[config.mk]
export PLATFORM = asap7
export DESIGN_NAME = riscv_run_ctrl
export DESIGN_NICKNAME = d
export VERILOG_FILES = /design/src/rtl/riscv_run_ctrl.sv
export SDC_FILE = /design/constraint.sdc
export NUM_CORES = 1
export LEC_CHECK = 0
export BUFFER_PORTS_ARGS = -buffer_cell BUFx2_ASAP7_75t_R
export CORE_MARGIN = 1
export CORE_UTILIZATION = 52
export CORNER = WC
export CTS_BUF_LIST = BUFx4_ASAP7_75t_R BUFx8_ASAP7_75t_R
export CTS_CLUSTER_SIZE = 40
export DETAILED_ROUTE_END_ITERATION = 10
export PLACE_DENSITY = 0.87
export SYNTH_ARGS = -nofsm -noshare
export SYNTH_HDL_FRONTEND = slang
export SYNTH_SLANG_ARGS = --single-unit
[constraint.sdc]
# times in ps, capacitances in fF
create_clock -name clk -period 620 [get_ports clk]
set_input_delay 124 -clock clk [delete_from_list [all_inputs] [get_ports clk]]
set_output_delay 124 -clock clk [all_outputs]
set_load 0.5 [all_outputs]
[src/rtl/riscv_run_ctrl.sv]
// Run/load sequencer for the single-cycle RISC-V core: streams program words
// into instruction memory, then enables the PC for a programmed cycle count.
module riscv_run_ctrl #(
  parameter int CNT_W  = 32,
  parameter int ADDR_W = 8
) (
  input  logic              clk,
  input  logic              reset_n,
  input  logic              i_load_start,
  input  logic              i_load_valid,
  output logic              o_load_ready,
  input  logic [31:0]       i_load_data,
  input  logic              i_load_last,
  input  logic              i_run,
  input  logic [CNT_W-1:0]  i_num_cycle,
  input  logic              i_abort,
  output logic              instruction_write,
  output logic [ADDR_W-1:0] instruction_addr,
  output logic [31:0]       instruction_data,
  output logic              run_pc,
  output logic              o_idle,
  output logic              o_running,
  output logic              o_done,
  output logic [CNT_W-1:0]  o_cycle_cnt
);

  typedef enum logic [1:0] {S_IDLE, S_LOAD, S_RUN, S_DONE} state_t;

  state_t            state;
  logic [ADDR_W-1:0] addr_cnt;
  logic [CNT_W-1:0]  num_q;
  logic [CNT_W-1:0]  cycle_cnt;
  logic [CNT_W-1:0]  cnt_nxt;
  logic              beat;

  // Status and enables are decoded from the state register alone, so an
  // asynchronous reset drops run_pc and load_ready without waiting for an edge.
  assign o_idle       = (state == S_IDLE);
  assign o_load_ready = (state == S_LOAD);
  assign run_pc       = (state == S_RUN);
  assign o_running    = (state == S_RUN);
  assign o_done       = (state == S_DONE);
  assign o_cycle_cnt  = cycle_cnt;

  assign beat    = (state == S_LOAD) && i_load_valid;
  assign cnt_nxt = cycle_cnt + 1'b1;

  always_ff @(posedge clk or negedge reset_n) begin
    if (!reset_n) begin
      state             <= S_IDLE;
      addr_cnt          <= '0;
      num_q             <= '0;
      cycle_cnt         <= '0;
      instruction_write <= 1'b0;
      instruction_addr  <= '0;
      instruction_data  <= '0;
    end else begin
      instruction_write <= 1'b0;
      // A beat is written even when abort lands in the same cycle.
      if (beat) begin
        instruction_write <= 1'b1;
        instruction_addr  <= addr_cnt;
        instruction_data  <= i_load_data;
        addr_cnt          <= addr_cnt + 1'b1;
      end
      case (state)
        S_IDLE: begin
          if (i_load_start) begin
            state    <= S_LOAD;
            addr_cnt <= '0;
          end else if (i_run) begin
            num_q     <= i_num_cycle;
            cycle_cnt <= '0;
            state     <= (i_num_cycle == '0) ? S_DONE : S_RUN;
          end
        end
        S_LOAD: begin
          if (i_abort)
            state <= S_DONE;
          else if (beat && i_load_last)
            state <= S_IDLE;
        end
        S_RUN: begin
          // The abort cycle is still a run cycle, so it is counted too.
          if (cycle_cnt != num_q)
            cycle_cnt <= cnt_nxt;
          if (i_abort || cnt_nxt == num_q)
            state <= S_DONE;
        end
        S_DONE:  state <= S_IDLE;
        default: state <= S_IDLE;
      endcase
    end
  end

endmodule

Yosys cells after proc, flatten, opt, wreduce, memory -nomap -nowiden:

Cells that the tools add are included.

* $add $sub $neg: 2
* equality and inequality tests: 11
* muxes and demuxes: 15
* bitwise gates (word level): 1
* reductions and logical operators: 9

Operators by type and width (count)
* 32-bit two-way mux: 3
* 32-bit one-hot mux with 2 select lines: 1
* 32-bit by 1-bit adder with 32-bit output (second input constant): 1
* 32-bit == test: 1
* 32-bit logical NOT: 1
* 32-bit inequality test: 1
* 8-bit two-way mux: 3
* 2-bit two-way mux: 5
* 8-bit by 1-bit adder with 8-bit output (second input constant): 1
* 2-bit one-hot mux with 4 select lines: 1
* 3-bit AND reduction: 2
* 2-bit == test (second input constant): 2
* 2-bit by 1-bit inequality test with 1-bit output (second input constant): 2
* 2-bit inequality test (second input constant): 2
* 4-bit AND reduction: 1
* 3-bit by 1-bit inequality test with 1-bit output (second input constant): 1
* 3-bit inequality test (second input constant): 1
* 2-bit by 1-bit == test with 1-bit output (second input constant): 1
* 1-bit logical AND: 2
* 2-bit logical NOT: 1
* 1-bit two-way mux: 2
* 2-bit nonzero test: 1
* 1-bit logical OR: 1
* 1-bit NOT: 1

* bits in registers: 115
* input port bits: 71

Logic depth before layout (Yosys ltp):

* depth after elaboration: 6
* gate-level depth with buffers: 10
* gate-level depth less buffers: 7

Worst setup path after synthesis:

No wires, ideal clock.

* path kind: reg2reg
* from: reg cycle_cnt[3], in the netlist o_cycle_cnt[3]
* to: reg state[0]
* setup time: 36.4 ps
* arrival time: 575.9 ps
* required time: 583.6 ps
* slack: 7.8 ps
* stages on the path, launching flop included: 9
* path buffers: 1
* period minus slack after synthesis: 612.2 ps
* cells stage by stage: DFFASRHQNx1 OR4x2 OR4x1 BUFx6f OA21x2 OR5x1 OR5x1 OR5x1 NAND2x2

* cells in the longest elaborated chain, start to end: 5

Ends and longest elaborated chain
* start: declaration: line 32 `logic [CNT_W-1:0] cycle_cnt;`
* start signal: assignment: line 86 `cycle_cnt <= cnt_nxt;`
* 32-bit by 1-bit adder with 32-bit output: line 46 `assign cnt_nxt = cycle_cnt + 1'b1;`
* 32-bit == test: line 87 `if (i_abort || cnt_nxt == num_q)`
* 1-bit logical OR: line 87
* 2-bit by 1-bit inequality test with 1-bit output (no source line)
* 3-bit AND reduction (no source line)
* end signal: assignment: line 74 `state <= (i_num_cycle == '0) ? S_DONE : S_RUN;`
* end: declaration: line 29 `state_t state;`

Every way passes these cells.
A chain may end at the register's enable or synchronous reset.

Worst setup path after layout:

* from: reg cycle_cnt[2], in the netlist o_cycle_cnt[2]
* to: reg state[0]

Same word-level chain as after synthesis.

==> impl_metrics.tcl <==
set metrics [dict create \
    via_per_inst 7.01 \
    cts_buffers 17 \
    syn_inst 723 \
    ir_drop_mv 2.06 \
    wl_per_cell_um 2.10 \
    clk_pin_slew_ps 26 \
    grt_max_degree 64 \
    cpMostUsedCell "OR5x1" \
    start_kind "flip-flop" \
    drtPass1Iterations 4 \
    ios 149 \
    p_per_area_nw_per_um2 6670 \
    core_sq_um 190 \
    fin_skew_ps 7.84 \
    worstSkewPairLatency_ps 115 \
    p_sw_frac 0.358 \
    critPathKind "reg -> reg" \
    cp_max_fo 9 \
    reg2reg_setup_slack_ps 6 \
    nFillCells 936 \
    die_x_um 15.9 \
    synthDistinctLibCells 36 \
    status "completed" \
    ys_ff_latch 115 \
    p_switching_mw 0.302 \
    start_util 0.528 \
    ant_nets 0 \
    rows 51 \
    startpoint "o_cycle_cnt[2]$_DFFE_PN0P_" \
    hp-class "in -> async" \
    seqPwrFrac 0.335 \
    postLayoutCellArea_sq_um 126 \
    clkPwrFrac 0.195 \
    place.gp.congestion 0.634 \
    comb_power_share 0.471 \
    grt_pass1_wl_um 3720 \
    r2r_start "o_cycle_cnt[2]$_DFFE_PN0P_" \
    layout-drive-gt1-share 0.403 \
    place_hpwl_um 1890 \
    cap_violations 0 \
    antennaDiodeCount 0 \
    htreeDepth 4 \
    vias 8011 \
    die_area_sq_um 253 \
    reg2regPathDepth 8 \
    holdWs_ps 27.4 \
    final_common_cell "BUFx2" \
    final_cell_mix "207 x BUFx2, 115 x DFFASRHQNx1, 115 x TIEHIx1, 93 x INVx1, 82 x AO21x1" \
    slowest_delay_ps 102 \
    setup_viol 0 \
    p_int_mw 0.541 \
    track_usage 0.118 \
    worst_r2r_endpoint "state[0]$_DFFE_PN0P_" \
    fmax_mhz 1630 \
    min_period_ps 614 \
    relSlewSlack 0.144 \
    cp-end-kind "flip-flop" \
    grt_pass1_vias 7296 \
    wl_um 2410 \
    cts_tree "done" \
    period_share 0.990 \
    tns_ps 0 \
    cp.arrival_ps 697 \
    cp.required_ps 703 \
    hold_viol 0 \
    post-route-drc-count 0 \
    port_buffers 148 \
    nets 1099 \
    cp_slowest_cell "DFFASRHQNx1" \
    clock_sinks 115 \
    final-max-slew-violation-count 0 \
    clockBufferDepth 2 \
    syn_avg_cell_area_sq_um 0.139 \
    rsz0062_at_grt "no" \
    tightestPinTransition_ps 274 \
    dpl_cell_area_sq_um 121 \
    path_cells "OR4x2 -> BUFx3 -> OR3x1 -> OA31x2 -> OR4x1 -> OR5x1 -> OR5x1 -> NAND2x2" \
    regArea_sq_um 43.6 \
    die_h_um 15.9 \
    netlist_area_sq_um 101 \
    multiInputGateArea_sq_um 49.0 \
    syn2layout_area_growth_pct 25.8 \
    synth_seq_area_share 0.434 \
    drtIter0Drc 297 \
    synth_warnings 1 \
    root_buffer "BUFx4" \
    grt_remaining_overflow 0 \
    leakagePower_nw 1310 \
]
[cell usage after synthesis, drive strengths merged]
master	count	area, sq um
DFFASRHQN	115	43.6
INV	94	4.11
AO21	82	7.17
AND2	51	4.46
BUF	47	3.89
NOR2	47	4.11
OR4	40	4.13
OR3	34	2.97
XOR2	30	4.81
XNOR2	28	4.55
AND3	26	2.27
NAND2	24	2.22
OA21	24	2.45
OR2	20	1.78
OR5	16	1.87
OAI21	8	0.933
NOR3	6	0.962
AND5	5	0.583
OA211	5	0.583
AND4	3	0.306
AO32	3	0.350
NAND3	3	0.481
AO31	2	0.467
AOI21	2	0.233
AOI22	2	0.292
OA22	2	0.292
OA31	2	0.437
OAI22	1	0.146
TIEHI	1	0.0437
[timing repair]
action | in CTS | in global routing
setup buffers | 0 | 2
hold buffers | 0 | 0
endpoints found under the hold margin | 0 | 0
setup endpoints to repair | 0 | 7
gates resized for setup | 0 | 5
[power by group through the flow]
stage	Sequential, mW	Combinational, mW	Clock (mW)
global route	0.286	0.413	0.171
finish	0.282	0.397	0.164
floorplan	0.277	0.300	0
CTS	0.282	0.394	0.165
global placement	0.284	0.387	0
detailed placement	0.285	0.392	0
[layer usage]
| layer | routed length, um | global-route usage |
|---|---|---|
| M6 | 2 | 0 |
| M2 | 787 | 0.273 |
| M7 | 0 | 0 |
| M4 | 347 | 0.0385 |
| M3 | 1150 | 0.229 |
| M5 | 121 | 0.0410 |
[how the worst max path moves through the flow]
stage                                             to  slack, ps
after floorplan                 state[0]$_DFFE_PN0P_          8
after global placement          state[0]$_DFFE_PN0P_         14
after detailed placement  o_cycle_cnt[5]$_DFFE_PN0P_          3
after CTS                 o_cycle_cnt[5]$_DFFE_PN0P_          2
after global routing            state[0]$_DFFE_PN0P_        0.3
final                           state[0]$_DFFE_PN0P_          6
[final cells by class]
cell class	instances	share of cell area
Timing Repair Buffer	219	0.132
Multi-Input combinational cell	466	0.387
Clock inverter	15	0.0171
Inverter	94	0.0326
Tie cell	115	0.0398
Sequential cell	115	0.345
Tap cell	102	0.0235
Clock buffer	17	0.0229
[sequential cells by signal, summed over array words and instances (netlist names)]
| name | cells |
|---|---|
| instruction_data | 32 |
| num_q | 32 |
| o_cycle_cnt | 32 |
| addr_cnt | 8 |
| instruction_addr | 8 |
| state | 2 |
| instruction_write | 1 |
[critical path, delay by kind of cell (launching register included)]
kind,cells,cell delay (ps)
flops,1,102
simple gates,6,384
compound gates,1,42
buf+inv,1,52
[metrics by stage]
step / util / power [mW] / worst slack, ps / cells
after floorplan: - / 0.577 / 7.79 / 837
after global placement: 0.636 / 0.671 / 14.1 / 1109
after detailed placement: 0.636 / 0.677 / 2.61 / 1109
after CTS: 0.663 / 0.841 / 2.10 / 1141
after global routing: 0.664 / 0.870 / 0.334 / 1143
final: 0.664 / 0.844 / 6.08 / 1143
[kinds of logic after synthesis]
kind of cell    after synthesis  share of synthesized area
simple gates                275                      0.260
buf+inv                     141                     0.0796
compound gates              133                      0.133
flops                       115                      0.434
xor+xnor                     58                     0.0931
other cells                   1                   0.000435
Power figures use the tool's default switching activity.
